## config.mk

```make
export PLATFORM = asap7
export DESIGN_NAME = jk_drive_sequencer
export DESIGN_NICKNAME = d
export VERILOG_FILES = /design/src/rtl/jk_drive_pkg.sv /design/src/rtl/jk_excite_vec.sv /design/src/rtl/jk_drive_sequencer.sv
export SDC_FILE = /design/constraint.sdc
export NUM_CORES = 1
export LEC_CHECK = 0
export BUFFER_PORTS_ARGS = -buffer_cell BUFx2_ASAP7_75t_R
export CELL_PAD_IN_SITES_DETAIL_PLACEMENT = 0
export CELL_PAD_IN_SITES_GLOBAL_PLACEMENT = 2
export CORE_MARGIN = 1.2
export CORE_UTILIZATION = 25
export CORNER = WC
export DETAILED_ROUTE_END_ITERATION = 8
export PLACE_DENSITY = 0.74
export SETUP_SLACK_MARGIN = 10.0
export SLEW_MARGIN = 20
export SYNTH_ARGS = -nofsm -noshare
export SYNTH_HDL_FRONTEND = slang
export SYNTH_HIERARCHICAL = 1
export SYNTH_MINIMUM_KEEP_SIZE = 0
export SYNTH_SLANG_ARGS = --single-unit
```

## constraint.sdc

```tcl
# times in ps, capacitances in fF
create_clock -name clk -period 515 [get_ports clk]
set_input_delay 25.75 -clock clk [delete_from_list [all_inputs] [get_ports clk]]
set_output_delay 25.75 -clock clk [all_outputs]
set_load 5 [all_outputs]
```

## src/rtl/jk_drive_pkg.sv

```systemverilog
// Shared types for the JK drive sequencer: FSM state encoding and the
// single-bit JK excitation rule used to derive J/K from current/next Q.
package jk_drive_pkg;

  typedef enum logic [1:0] {
    ST_INIT  = 2'd0,
    ST_IDLE  = 2'd1,
    ST_RUN   = 2'd2,
    ST_FAULT = 2'd3
  } state_e;

  typedef struct packed {
    logic j;
    logic k;
  } jk_t;

  // Don't-care entries of the excitation table resolve to 0, so a held bit
  // is never driven and a changing bit gets exactly one of J or K.
  function automatic jk_t jk_excite(input logic cur, input logic nxt);
    jk_t r;
    r.j = ~cur & nxt;
    r.k = cur & ~nxt;
    return r;
  endfunction

endpackage

```

## src/rtl/jk_excite_vec.sv

```systemverilog
// WIDTH-wide combinational JK excitation: J/K that move cur to nxt in one
// clock of a bank of JK flip-flops.
module jk_excite_vec
  import jk_drive_pkg::*;
#(
  parameter int WIDTH = 4
) (
  input  logic [WIDTH-1:0] cur,
  input  logic [WIDTH-1:0] nxt,
  output logic [WIDTH-1:0] j,
  output logic [WIDTH-1:0] k
);

  for (genvar i = 0; i < WIDTH; i++) begin : g_bit
    assign {j[i], k[i]} = jk_excite(cur[i], nxt[i]);
  end

endmodule

```

## src/rtl/jk_drive_sequencer.sv

```systemverilog
// Sequences a bank of negedge JK flip-flops through an up/down count and
// verifies each step against the fed-back Q, latching a sticky fault.
module jk_drive_sequencer
  import jk_drive_pkg::*;
#(
  parameter int WIDTH = 4
) (
  input  logic             clk,
  input  logic             clear,
  input  logic             start,
  input  logic             stop,
  input  logic             load,
  input  logic [WIDTH-1:0] load_value,
  input  logic             up_down,
  input  logic             step_en,
  input  logic [WIDTH-1:0] q_fb,
  output logic [WIDTH-1:0] j_out,
  output logic [WIDTH-1:0] k_out,
  output logic [WIDTH-1:0] expected_q,
  output logic             running,
  output logic             wrap,
  output logic             fault
);

  state_e           state;
  logic             check_en;
  logic [WIDTH-1:0] step_nxt;
  logic [WIDTH-1:0] step_j;
  logic [WIDTH-1:0] step_k;
  logic             step_wrap;
  logic             mismatch;

  // Excitation is always computed from the commanded value, never from raw
  // q_fb, so a corrupted bank cannot steer its own next drive.
  assign step_nxt  = up_down ? expected_q + WIDTH'(1) : expected_q - WIDTH'(1);
  assign step_wrap = up_down ? (&expected_q) : ~(|expected_q);

  jk_excite_vec #(.WIDTH(WIDTH)) u_excite (
    .cur (expected_q),
    .nxt (step_nxt),
    .j   (step_j),
    .k   (step_k)
  );

  assign mismatch = check_en && (state != ST_FAULT) && (q_fb != expected_q);
  assign running  = (state == ST_RUN);

  // NOTE: all state uses non-blocking assignments so every register samples
  // pre-edge values; blocking here would let later statements see new state.
  always_ff @(posedge clk) begin
    if (clear) begin
      state      <= ST_INIT;
      j_out      <= '0;
      k_out      <= '1;
      expected_q <= '0;
      wrap       <= 1'b0;
      fault      <= 1'b0;
      check_en   <= 1'b0;
    end else begin
      // Default drive is hold; only a load or step overrides it this edge.
      wrap  <= 1'b0;
      j_out <= '0;
      k_out <= '0;
      if (mismatch) begin
        state <= ST_FAULT;
        fault <= 1'b1;
      end else begin
        case (state)
          ST_INIT: begin
            state    <= ST_IDLE;
            check_en <= 1'b1;
          end
          ST_IDLE: begin
            if (load) begin
              expected_q <= load_value;
              j_out      <= load_value;
              k_out      <= ~load_value;
            end else if (start) begin
              state <= ST_RUN;
            end
          end
          ST_RUN: begin
            if (load) begin
              expected_q <= load_value;
              j_out      <= load_value;
              k_out      <= ~load_value;
            end else if (stop) begin
              state <= ST_IDLE;
            end else if (step_en) begin
              expected_q <= step_nxt;
              j_out      <= step_j;
              k_out      <= step_k;
              wrap       <= step_wrap;
            end
          end
          default: ;  // FAULT holds with j/k = 0 until clear
        endcase
      end
    end
  end

endmodule

```

==> reports/summary.txt, run 1 <==
Netlist cell types: 34
Final layout net count: 186
Routed length on M4: 31 um
I/O pins: 30
Die H: 10.5 um
Number of inserted diodes: 0
Total track usage: 3.91%
Detail Route Antenna Nets: 0
Nature of the critical path startpoint: flop
Number of max-slew violations in the final report: 0
Per-cell via count in the routed design: 5.27
Proportion of layout cells with a drive suffix above 1: 45.0%
Data required time at the worst endpoint: 563 ps
Largest net degree at the start of global routing: 16
Outcome: finished, final reports clean
Gates resized, CTS repair: 0
Clock net sink count: 17
Post-synthesis instance area: 16.5 um^2
Hold Crit Start: clear
Part of the cycle the worst path needs: 92.9%
Slew @ Worst Pin: 116 ps
Sum of routed wire segments on M2: 146 um
Highest ir drop seen on vdd: 0.962 mV
Hold violation total from the final report: 0
Gate Count Post-Synth: 139
Number of buffers inserted by hold repair at cts: 0
Worst Setup SP: expected_q[1]
Net count after synthesis: 155
Quantity of I/O buffers inserted on ports: 29
Clock-pin slew of the registers on the worst-case setup and hold paths: 48 ps
Leakage component of the power: 0.237 uW
Clock insertion delay at the later pin of the skew report: 66 ps
Data arrival at the endpoint of the critical path: 527 ps
TritonCTS buffer count: 3
Slew HR: 63.8%
Count of cells along the worst register-to-register path: 9
Wire length reported by the detailed router: 340 um
Maximum fanout count along the critical path: 4
Post-CTS Setup Bufs: 0
Die area: 111 um^2
Area added between synthesis and finish: 23.5%
Starting Density: 26.2%
Post-synthesis sequential area ratio: 30.0%
FF+latch count, synth: 17
Root cell of the clock tree: BUFx2
Mean Syn Cell Area: 0.119 um^2
Min Tclk post-route: 478 ps
Number of warning messages in the yosys log: 33
Die width: 10.5 um
Average routed wire per standard cell: 1.50 um
Endpoint kind of the worst setup timing path: flop
Via count of the first global-routing pass: 1,166
Sum Neg Setup Slack: 0 ps
Category of the most critical setup path: flop to flop
RSZ-0062 raised after global routing: no
DR vias: 1,197
Number of levels the H-tree was split into: 1
Peak clock frequency supported by timing: 2090 MHz
Origin of the critical flop-to-flop path: expected_q[1]
First-iteration detailed-routing DRC count: 18
Total M3 wirelength after detailed routing: 146 um
Max-cap violations: 0
Row Count: 29
Type of the worst min-delay path: input port to flop
Cell area power density: 4690 mW/mm^2
Min-Delay Path Depth: 2
Remaining Overflow, GRT: 0
Fill cell count: 311
TritonRoute pass-1 iters: 2
DRC Markers: 0
CTS max path bufs: 2
Placed wire-length estimate after detailed placement: 276 um
Final hold slack: 4.43 ps
Wire length of the first global-routing pass: 553 um
Final setup skew: 4.43 ps
# setup viols final: 0
TritonCTS clock tree: done
Gp weighted congestion: 0.517
Core outline area: 63.0 um^2
==> cell usage in the layout, fill, tap and decap left out, types with 3 or more instances in the layout <==
cell	n
OA211x2	4
BUFx2	35
INVx2	5
NAND2x1	4
XOR2x2	5
AND4x1	4
OA21x2	4
AOI21x1	3
AND2x4	4
NOR2x1	8
XNOR2x2	3
AO32x1	7
INVx1	24
AND2x2	6
AND3x1	3
DFFHQNx1	17
AO21x1	9
==> report_power, final <==
part	internal [uW]	switching, uW
Sequential	34.1	2.96
Clock	11.0	9.86
Combinational	17.9	19.6
Total	63.1	32.4
==> area by class of cell <==
class	instances	area [um^2]	share of cell area, %
Clock buffer	4	0.423	2.07
Timing Repair Buffer	32	2.33	11.4
Sequential cell	17	4.96	24.3
Inverter	31	1.49	7.29
Tap cell	58	1.69	8.29
Multi-Input combinational cell	85	9.51	46.6
==> flip-flops by register name (all words and copies together), names as in the netlist <==
name / flops
expected_q: 4
j_out: 4
k_out: 4
state: 2
check_en: 1
fault: 1
wrap: 1
==> worst max-delay path, cell delays in order (launching register included) <==
cell and delay [ps]:
DFFHQNx1 104, INVx1 44, OR4x1 64, AND2x2 36
XNOR2x2 44, NOR2x1 18, AND5x1 61, AO21x1 25
AND3x1 35, OR2x2 27
==> kinds of logic (layout without fill, tap and decap cells) <==
kind of cell / count (synthesis) / after routing / share of synthesized area, %
xor gates and xnor gates: 9 / 9 / 8.83
buffers and inverters: 37 / 67 / 12.4
and+or+nand+nor: 43 / 43 / 25.9
adders and majority gates: 1 / 1 / 1.24
DFF: 17 / 17 / 30.0
AOI/OAI and AO/OA: 32 / 32 / 21.5
==> worst paths after layout <==
| path | to | slack [ps] |
|---|---|---|
| hold reg to reg | check_en | 77 |
| setup reg to reg | k_out[3] | 37 |
| setup / recovery | k_out[3] | 37 |
| hold / removal | fault | 4 |
==> per-stage QoR <==
step | power (uW) | instances | instance area [um^2] | util, % | setup slack (ps)
after floorplan | 70.1 | 139 | 16.6 | - | 10.7
after global placement | 76.3 | 223 | 20.0 | 31.7 | 48.2
after detailed placement | 76.3 | 223 | 20.0 | 31.7 | 40.7
after CTS | 96.7 | 227 | 20.4 | 32.4 | 37.1
after global routing | 99.6 | 227 | 20.4 | 32.4 | 23.0
final | 95.7 | 227 | 20.4 | 32.4 | 36.8
==> routing by layer <==
layer / GRT usage (%) / vias to the layer above / part of all wire, %
M7: 0 / - / 0
M3: 6.86 / 55 / 43
M1: - / 520 / -
M2: 8.69 / 607 / 43
M6: 0 / 0 / 0
M4: 1.83 / 15 / 9.1
M5: 1.86 / 0 / 4.4
==> synth_stat cells <==
master	number	area, um^2
AOI21x1	3	0.350
BUFx2	2	0.146
OA21x2	4	0.408
XOR2x2	5	0.802
AND4x2	2	0.233
XOR2x1	1	0.175
OR4x1	2	0.204
AND3x2	1	0.102
OAI22x1	1	0.146
XNOR2x2	3	0.481
AO32x1	7	0.816
INVx2	4	0.233
OR3x2	1	0.102
OAI21x1	2	0.233
FAx1	1	0.204
AND3x1	3	0.262
AOI211x1	2	0.350
AND5x1	1	0.117
OA211x2	4	0.467
AO21x1	9	0.787
BUFx3	2	0.175
NOR2x1	8	0.700
AND2x4	4	0.583
DFFHQNx1	17	4.96
INVx1	26	1.14
OR2x2	2	0.175
BUFx6f	2	0.292
NAND2x1	4	0.350
OR3x1	2	0.175
OR2x4	1	0.117
AND4x1	4	0.408
OR5x1	2	0.233
INVx3	1	0.0729
AND2x2	6	0.525
Note: power is estimated with default switching activity, not from simulation.
==> run 2: changes to the inputs <==
==> constraint.sdc (replaced) <==
# times in ps, capacitances in fF
create_clock -name clk -period 515 [get_ports clk]
set_input_delay 77.25 -clock clk [delete_from_list [all_inputs] [get_ports clk]]
set_output_delay 77.25 -clock clk [all_outputs]
set_load 5 [all_outputs]
==> run 2 against run 1 <==
  * Core utilization rose by 0.23 points
  * Non-clock buffer count rose by 2
  * Clock power barely moved
  * Wire length rose by 3.5%
  * Combinational power rose by 2%
  * Clock skew fell by 0.57 ps
  * Register-to-register slack improved by 17 ps
  * Fmax rose by 3.7%
  * Setup slack improved by 17 ps
  * Total power rose by 0.51%
  * First-iteration DRC count rose by 67%
  * Sequential power barely moved
  * Critical path type unchanged
==> reports/summary.txt, run 2 (synthesis gave the netlist of run 1 again) <==
TritonCTS clock tree: done (unchanged)
Quantity of I/O buffers inserted on ports: 29 (unchanged)
Wire length of the first global-routing pass: 568 um (was 553 um)
RSZ-0062 raised after global routing: no (unchanged)
Final layout net count: 188 (was 186)
Per-cell via count in the routed design: 5.49 (was 5.27)
Post-CTS Setup Bufs: 0 (unchanged)
Gp weighted congestion: 0.505 (was 0.517)
Sum of routed wire segments on M2: 151 um (was 146 um)
Top library cells by usage in the layout, fill and taps aside: BUFx2, INVx1, DFFHQNx1 (unchanged)
Cell family with most CP delay: simple AND/OR/NAND/NOR gates (unchanged)
Detail Route Antenna Nets: 0 (unchanged)
DR vias: 1,258 (was 1,197)
I/O pins: 30 (unchanged)
DRC Markers: 0 (unchanged)
Data arrival at the endpoint of the critical path: 509 ps (was 527 ps)
Min Tclk post-route: 461 ps (was 478 ps)
CTS max path bufs: 2 (unchanged)
Type of the worst min-delay path: input port to flop (unchanged)
Sum Neg Setup Slack: 0 ps (unchanged)
Number of levels the H-tree was split into: 1 (unchanged)
Crit path cell chain: INVx2, OR4x1, AND2x2, XNOR2x2, NOR2x1, AND5x1, AO21x1, AND3x1, OR2x2 (was INVx1, OR4x1, AND2x2, XNOR2x2, NOR2x1, AND5x1, AO21x1, AND3x1, OR2x2)
Number of buffers inserted by hold repair at cts: 0 (unchanged)
Row Count: 29 (unchanged)
Crit path buf inv count: 1 (unchanged)
Min-Delay Path Depth: 2 (unchanged)
Total placed instance area: 20.1 um^2 (was 20.0 um^2)
Nature of the critical path startpoint: flop (unchanged)
Average routed wire per standard cell: 1.54 um (was 1.50 um)
Die width: 10.5 um (unchanged)
Clock network fraction of total power: 21.7% (was 21.9%)
Area added between synthesis and finish: 24.4% (was 23.5%)
Via count of the first global-routing pass: 1,160 (was 1,166)
Clock-pin slew of the registers on the worst-case setup and hold paths: 49 ps (was 48 ps)
Routed length on M4: 29 um (was 31 um)
Register cell area after layout: 4.96 um^2 (unchanged)
TritonRoute pass-1 iters: 3 (was 2)
Worst slack after detailed placement: 45.5 ps (was 40.7 ps)
Proportion of layout cells with a drive suffix above 1: 45.6% (was 45.0%)
Clock insertion delay at the later pin of the skew report: 65 ps (was 66 ps)
Endpoint kind of the worst setup timing path: flop (unchanged)
Most frequent standard cell in the layout excluding fill and tap cells: BUFx2 (unchanged)
Logic pwr share: 40.1% (was 39.4%)
Total track usage: 3.97% (was 3.91%)
Starting Density: 26.2% (unchanged)
Largest net degree at the start of global routing: 16 (unchanged)
Clock net sink count: 17 (unchanged)
Delay of the slowest critical-path stage: 114 ps (was 104 ps)
Placed wire-length estimate after detailed placement: 282 um (was 276 um)
Data required time at the worst endpoint: 563 ps (about the same)
Root cell of the clock tree: BUFx2 (unchanged)
Fill cell count: 323 (was 311)
Maximum fanout count along the critical path: 5 (was 4)
Final worst-path setup slack: 53.8 ps (was 36.8 ps)
Wire length reported by the detailed router: 352 um (was 340 um)
Outcome: finished, final reports clean (unchanged)
Final setup skew: 3.86 ps (was 4.43 ps)
Sw Ratio: 34.0% (was 33.8%)
First-iteration detailed-routing DRC count: 30 (was 18)
Peak clock frequency supported by timing: 2170 MHz (was 2090 MHz)
Switching power summed over all nets: 32.7 uW (was 32.4 uW)
Number of inserted diodes: 0 (unchanged)
Number of stages on the worst setup path: 9 (unchanged)
Remaining Overflow, GRT: 0 (unchanged)
Summed area of non-filler cells in the final layout: 20.5 um^2 (was 20.4 um^2)
Category of the most critical setup path: flop to flop (unchanged)
Die H: 10.5 um (unchanged)
Cell area power density: 4680 mW/mm^2 (was 4690 mW/mm^2)
Leakage component of the power: 0.240 uW (was 0.237 uW)
Sequential share of power: 38.3% (was 38.8%)
Largest registers in the final layout: expected_q: 4 flops, j_out: 4 flops, k_out: 4 flops (unchanged)
Highest ir drop seen on vdd: 1.19 mV (was 0.962 mV)
TritonCTS buffer count: 3 (unchanged)
Max-cap violations: 0 (unchanged)
Cell with the largest stage delay on the worst path: DFFHQNx1 (unchanged)
Count of cells along the worst register-to-register path: 9 (unchanged)
Number of max-slew violations in the final report: 0 (unchanged)
Total M3 wirelength after detailed routing: 153 um (was 146 um)
Hold violation total from the final report: 0 (unchanged)
Core outline area: 63.0 um^2 (unchanged)
Slew @ Worst Pin: 118 ps (was 116 ps)
Multi-input gate area: 9.51 um^2 (unchanged)
Gates resized, CTS repair: 0 (unchanged)
Slew HR: 63.3% (was 63.8%)
Part of the cycle the worst path needs: 89.6% (was 92.9%)
# setup viols final: 0 (unchanged)
P_int: 63.3 uW (was 63.1 uW)
Die area: 111 um^2 (unchanged)
[run 2: cell count changes in the layout (fill, tap and decap cells not counted)]
cell / delta
BUFx2: +2
[run 2: worst paths after layout]
| check | from | end | slack, ps |
|---|---|---|---|
| hold / removal | clear | fault | 55 |
| setup reg to reg | expected_q[2] | k_out[3] | 54 |
| hold reg to reg | check_en | check_en | 78 |
| setup / recovery | expected_q[2] | k_out[3] | 54 |
[run 2: through the flow]
stage / total power (uW) / hold WS (ps) / cells / util [%]
2_1_floorplan: 70.1 / 75.0 / 139 / -
3_3_place_gp: 76.6 / 77.4 / 225 / 31.9
3_5_place_dp: 76.7 / 79.5 / 225 / 31.9
4_1_cts: 96.9 / 56.6 / 229 / 32.6
5_1_grt: 100 / 55.2 / 229 / 32.6
6_report: 96.2 / 54.7 / 229 / 32.6
[run 2: area by class of cell]
class                      count  area share [%]
tap                           58            8.23
multi-input combinational     85            46.3
timing repair buffer          34            12.1
clock buffer                   4            2.06
sequential                    17            24.1
inverter                      31            7.24
[run 2: layer usage]
metal / vias to the layer above / share of wire (%) / GRT usage (%)
M3: 71 / 43 / 7.16
M7: - / 0 / 0
M2: 647 / 43 / 9.03
M5: 0 / 4.8 / 1.78
M6: 0 / 0 / 0
M1: 524 / - / -
M4: 16 / 8.2 / 1.50
[run 2: power by group through the flow]
stage                     Combinational (uW)  Sequential, uW  Clock [uW]
final                                   38.5            36.8        20.8
after global routing                    40.6            37.1        22.5
after detailed placement                38.5            38.1           0
after floorplan                         33.0            37.1           0
after CTS                               38.7            36.9        21.4
after global placement                  38.5            38.1           0
==> run 3: changes to the inputs <==
--- a/config.mk
+++ b/config.mk
@@ -9,10 +9,10 @@
 export CELL_PAD_IN_SITES_DETAIL_PLACEMENT = 0
 export CELL_PAD_IN_SITES_GLOBAL_PLACEMENT = 2
 export CORE_MARGIN = 1.2
-export CORE_UTILIZATION = 25
+export CORE_UTILIZATION = 30
 export CORNER = WC
 export DETAILED_ROUTE_END_ITERATION = 8
-export PLACE_DENSITY = 0.74
+export PLACE_DENSITY = 0.85
 export SETUP_SLACK_MARGIN = 10.0
 export SLEW_MARGIN = 20
 export SYNTH_ARGS = -nofsm -noshare
==> run 3 against run 2 <==
  * Worst hold slack improved by 1.0 ps
  * Clock power about the same
  * Sequential share of layout area increased by 0.21 points
  * Cell count decreased by 2.6%
  * Final area decreased by 0.85%
  * Clock skew increased by 1.6 ps
  * Wire length decreased by 4.5%
  * Combinational power about the same
  * Sequential cell count unchanged
  * Largest power group unchanged
==> reports/summary.txt, run 3 (synthesis gave the netlist of run 1 again) <==
Area added between synthesis and finish: 23.3% (was 24.4%)
Clock-pin slew of the registers on the worst-case setup and hold paths: 50 ps (was 49 ps)
DR vias: 1,226 (was 1,258)
Core outline area: 51.6 um^2 (was 63.0 um^2)
Row Count: 26 (was 29)
Final worst-path setup slack: 41.1 ps (was 53.8 ps)
RSZ-0062 raised after global routing: no (unchanged)
Total placed instance area: 19.9 um^2 (was 20.1 um^2)
Die area: 96.4 um^2 (was 111 um^2)
Peak clock frequency supported by timing: 2110 MHz (was 2170 MHz)
Sw Ratio: 34.0% (about the same)
Sum Neg Setup Slack: 0 ps (unchanged)
Cell family with most CP delay: simple AND/OR/NAND/NOR gates (unchanged)
Outcome: finished, final reports clean (unchanged)
Wire length reported by the detailed router: 336 um (was 352 um)
Number of inserted diodes: 0 (unchanged)
Sequential share of power: 38.3% (about the same)
Quantity of I/O buffers inserted on ports: 29 (unchanged)
Per-cell via count in the routed design: 5.50 (was 5.49)
# setup viols final: 0 (unchanged)
TritonRoute pass-1 iters: 3 (unchanged)
Wire length of the first global-routing pass: 560 um (was 568 um)
Origin of the critical flop-to-flop path: expected_q[0] (was expected_q[2])
Cell area power density: 4730 mW/mm^2 (was 4680 mW/mm^2)
Data arrival at the endpoint of the critical path: 521 ps (was 509 ps)
TritonCTS buffer count: 3 (unchanged)
Final layout net count: 188 (unchanged)
Min Tclk post-route: 474 ps (was 461 ps)
I/O pins: 30 (unchanged)
Final setup skew: 5.49 ps (was 3.86 ps)
TritonCTS clock tree: done (unchanged)
Max-cap violations: 0 (unchanged)
Largest registers in the final layout: expected_q: 4 flops, j_out: 4 flops, k_out: 4 flops (unchanged)
Clock network fraction of total power: 22.0% (was 21.7%)
Largest net degree at the start of global routing: 16 (unchanged)
End of the worst hold path: fault (unchanged)
Number of buffers inserted by hold repair at cts: 0 (unchanged)
P_int: 63.3 uW (about the same)
Leakage component of the power: 0.240 uW (unchanged)
Placed wire-length estimate after detailed placement: 271 um (was 282 um)
R2r setup slk: 41 ps (was 54 ps)
Nature of the critical path startpoint: flop (unchanged)
Data required time at the worst endpoint: 563 ps (about the same)
Top library cells by usage in the layout, fill and taps aside: BUFx2, INVx1, DFFHQNx1 (unchanged)
Detail Route Antenna Nets: 0 (unchanged)
Highest ir drop seen on vdd: 1.00 mV (was 1.19 mV)
Gates resized, CTS repair: 0 (unchanged)
Final hold slack: 55.7 ps (was 54.7 ps)
Most frequent standard cell in the layout excluding fill and tap cells: BUFx2 (unchanged)
Hold violation total from the final report: 0 (unchanged)
Clock insertion delay at the later pin of the skew report: 67 ps (was 65 ps)
Gp weighted congestion: 0.482 (was 0.505)
Total track usage: 4.48% (was 3.97%)
Delay of the slowest critical-path stage: 112 ps (was 114 ps)
Part of the cycle the worst path needs: 92.0% (was 89.6%)
Average routed wire per standard cell: 1.51 um (was 1.54 um)
Maximum fanout count along the critical path: 4 (was 5)
Clock net sink count: 17 (unchanged)
Die width: 9.82 um (was 10.5 um)
Via count of the first global-routing pass: 1,197 (was 1,160)
Summed area of non-filler cells in the final layout: 20.4 um^2 (was 20.5 um^2)
Number of max-slew violations in the final report: 0 (unchanged)
Remaining Overflow, GRT: 0 (unchanged)
DRC Markers: 0 (unchanged)
Proportion of layout cells with a drive suffix above 1: 45.6% (unchanged)
Type of the worst min-delay path: input port to flop (unchanged)
Worst slack after detailed placement: 42.7 ps (was 45.5 ps)
Worst reg2reg endpoint: k_out[3] (unchanged)
Slew @ Worst Pin: 115 ps (was 118 ps)
CTS max path bufs: 2 (unchanged)
Starting Density: 32.0% (was 26.2%)
Number of levels the H-tree was split into: 1 (unchanged)
Count of cells along the worst register-to-register path: 9 (unchanged)
Switching power summed over all nets: 32.7 uW (about the same)
Cell with the largest stage delay on the worst path: DFFHQNx1 (unchanged)
Category of the most critical setup path: flop to flop (unchanged)
Post-CTS Setup Bufs: 0 (unchanged)
Logic pwr share: 39.7% (was 40.1%)
Slew HR: 64.1% (was 63.3%)
First-iteration detailed-routing DRC count: 32 (was 30)
Crit path buf inv count: 1 (unchanged)
Min-Delay Path Depth: 2 (unchanged)
Hold Crit Start: clear (unchanged)
Crit path cell chain: INVx3, OR4x1, AND2x2, XNOR2x2, NOR2x1, AND5x1, AO21x1, AND3x1, OR2x2 (was INVx2, OR4x1, AND2x2, XNOR2x2, NOR2x1, AND5x1, AO21x1, AND3x1, OR2x2)
Root cell of the clock tree: BUFx2 (unchanged)
Endpoint kind of the worst setup timing path: flop (unchanged)
Die H: 9.82 um (was 10.5 um)
run 3: through the flow:
step | power, uW | instances | util [%]
2_1_floorplan | 70.1 | 139 | -
3_3_place_gp | 76.4 | 219 | 38.7
3_5_place_dp | 76.5 | 219 | 38.7
4_1_cts | 97.1 | 223 | 39.5
5_1_grt | 100 | 223 | 39.5
6_report | 96.3 | 223 | 39.5
run 3: worst max path at each step:
stage	startpoint	endpoint	slack [ps]	depth (start not counted)
2_1_floorplan	expected_q[1]	k_out[3]	11	9
3_3_place_gp	up_down	k_out[3]	47	10
3_5_place_dp	up_down	k_out[3]	43	10
4_1_cts	expected_q[0]	k_out[3]	42	9
5_1_grt	expected_q[0]	k_out[3]	25	9
6_report	expected_q[0]	k_out[3]	41	9
run 3: metal layers:
| metal | GRT usage (%) | up-vias | wire length, um |
|---|---|---|---|
| M6 | 0 | 0 | 0 |
| M2 | 9.60 | 612 | 136 |
| M1 | - | 524 | - |
| M5 | 1.84 | 0 | 16 |
| M3 | 8.39 | 71 | 151 |
| M4 | 1.99 | 19 | 32 |
| M7 | 0 | - | 0 |
run 3: power groups by stage:
stage / logic, uW / registers [uW] / clock network, uW
2_1_floorplan: 33.0 / 37.1 / 0
3_3_place_gp: 38.2 / 38.2 / 0
3_5_place_dp: 38.3 / 38.2 / 0
4_1_cts: 38.4 / 36.9 / 21.8
5_1_grt: 40.3 / 37.1 / 22.6
6_report: 38.2 / 36.9 / 21.1
run 3: final cells by class:
class,count,area (um^2)
clock buffers,4,0.423
fillers,270,31.2
inverters,31,1.49
multi-input cells,85,9.51
flip-flops and latches,17,4.96
well taps,52,1.52
repair buffers,34,2.48
run 3: worst register-to-register path: stages, from the launching register on:
cell,delay (ps)
DFFHQNx1,112
INVx3,31
OR4x1,65
AND2x2,35
XNOR2x2,44
NOR2x1,18
AND5x1,61
AO21x1,25
AND3x1,35
OR2x2,28
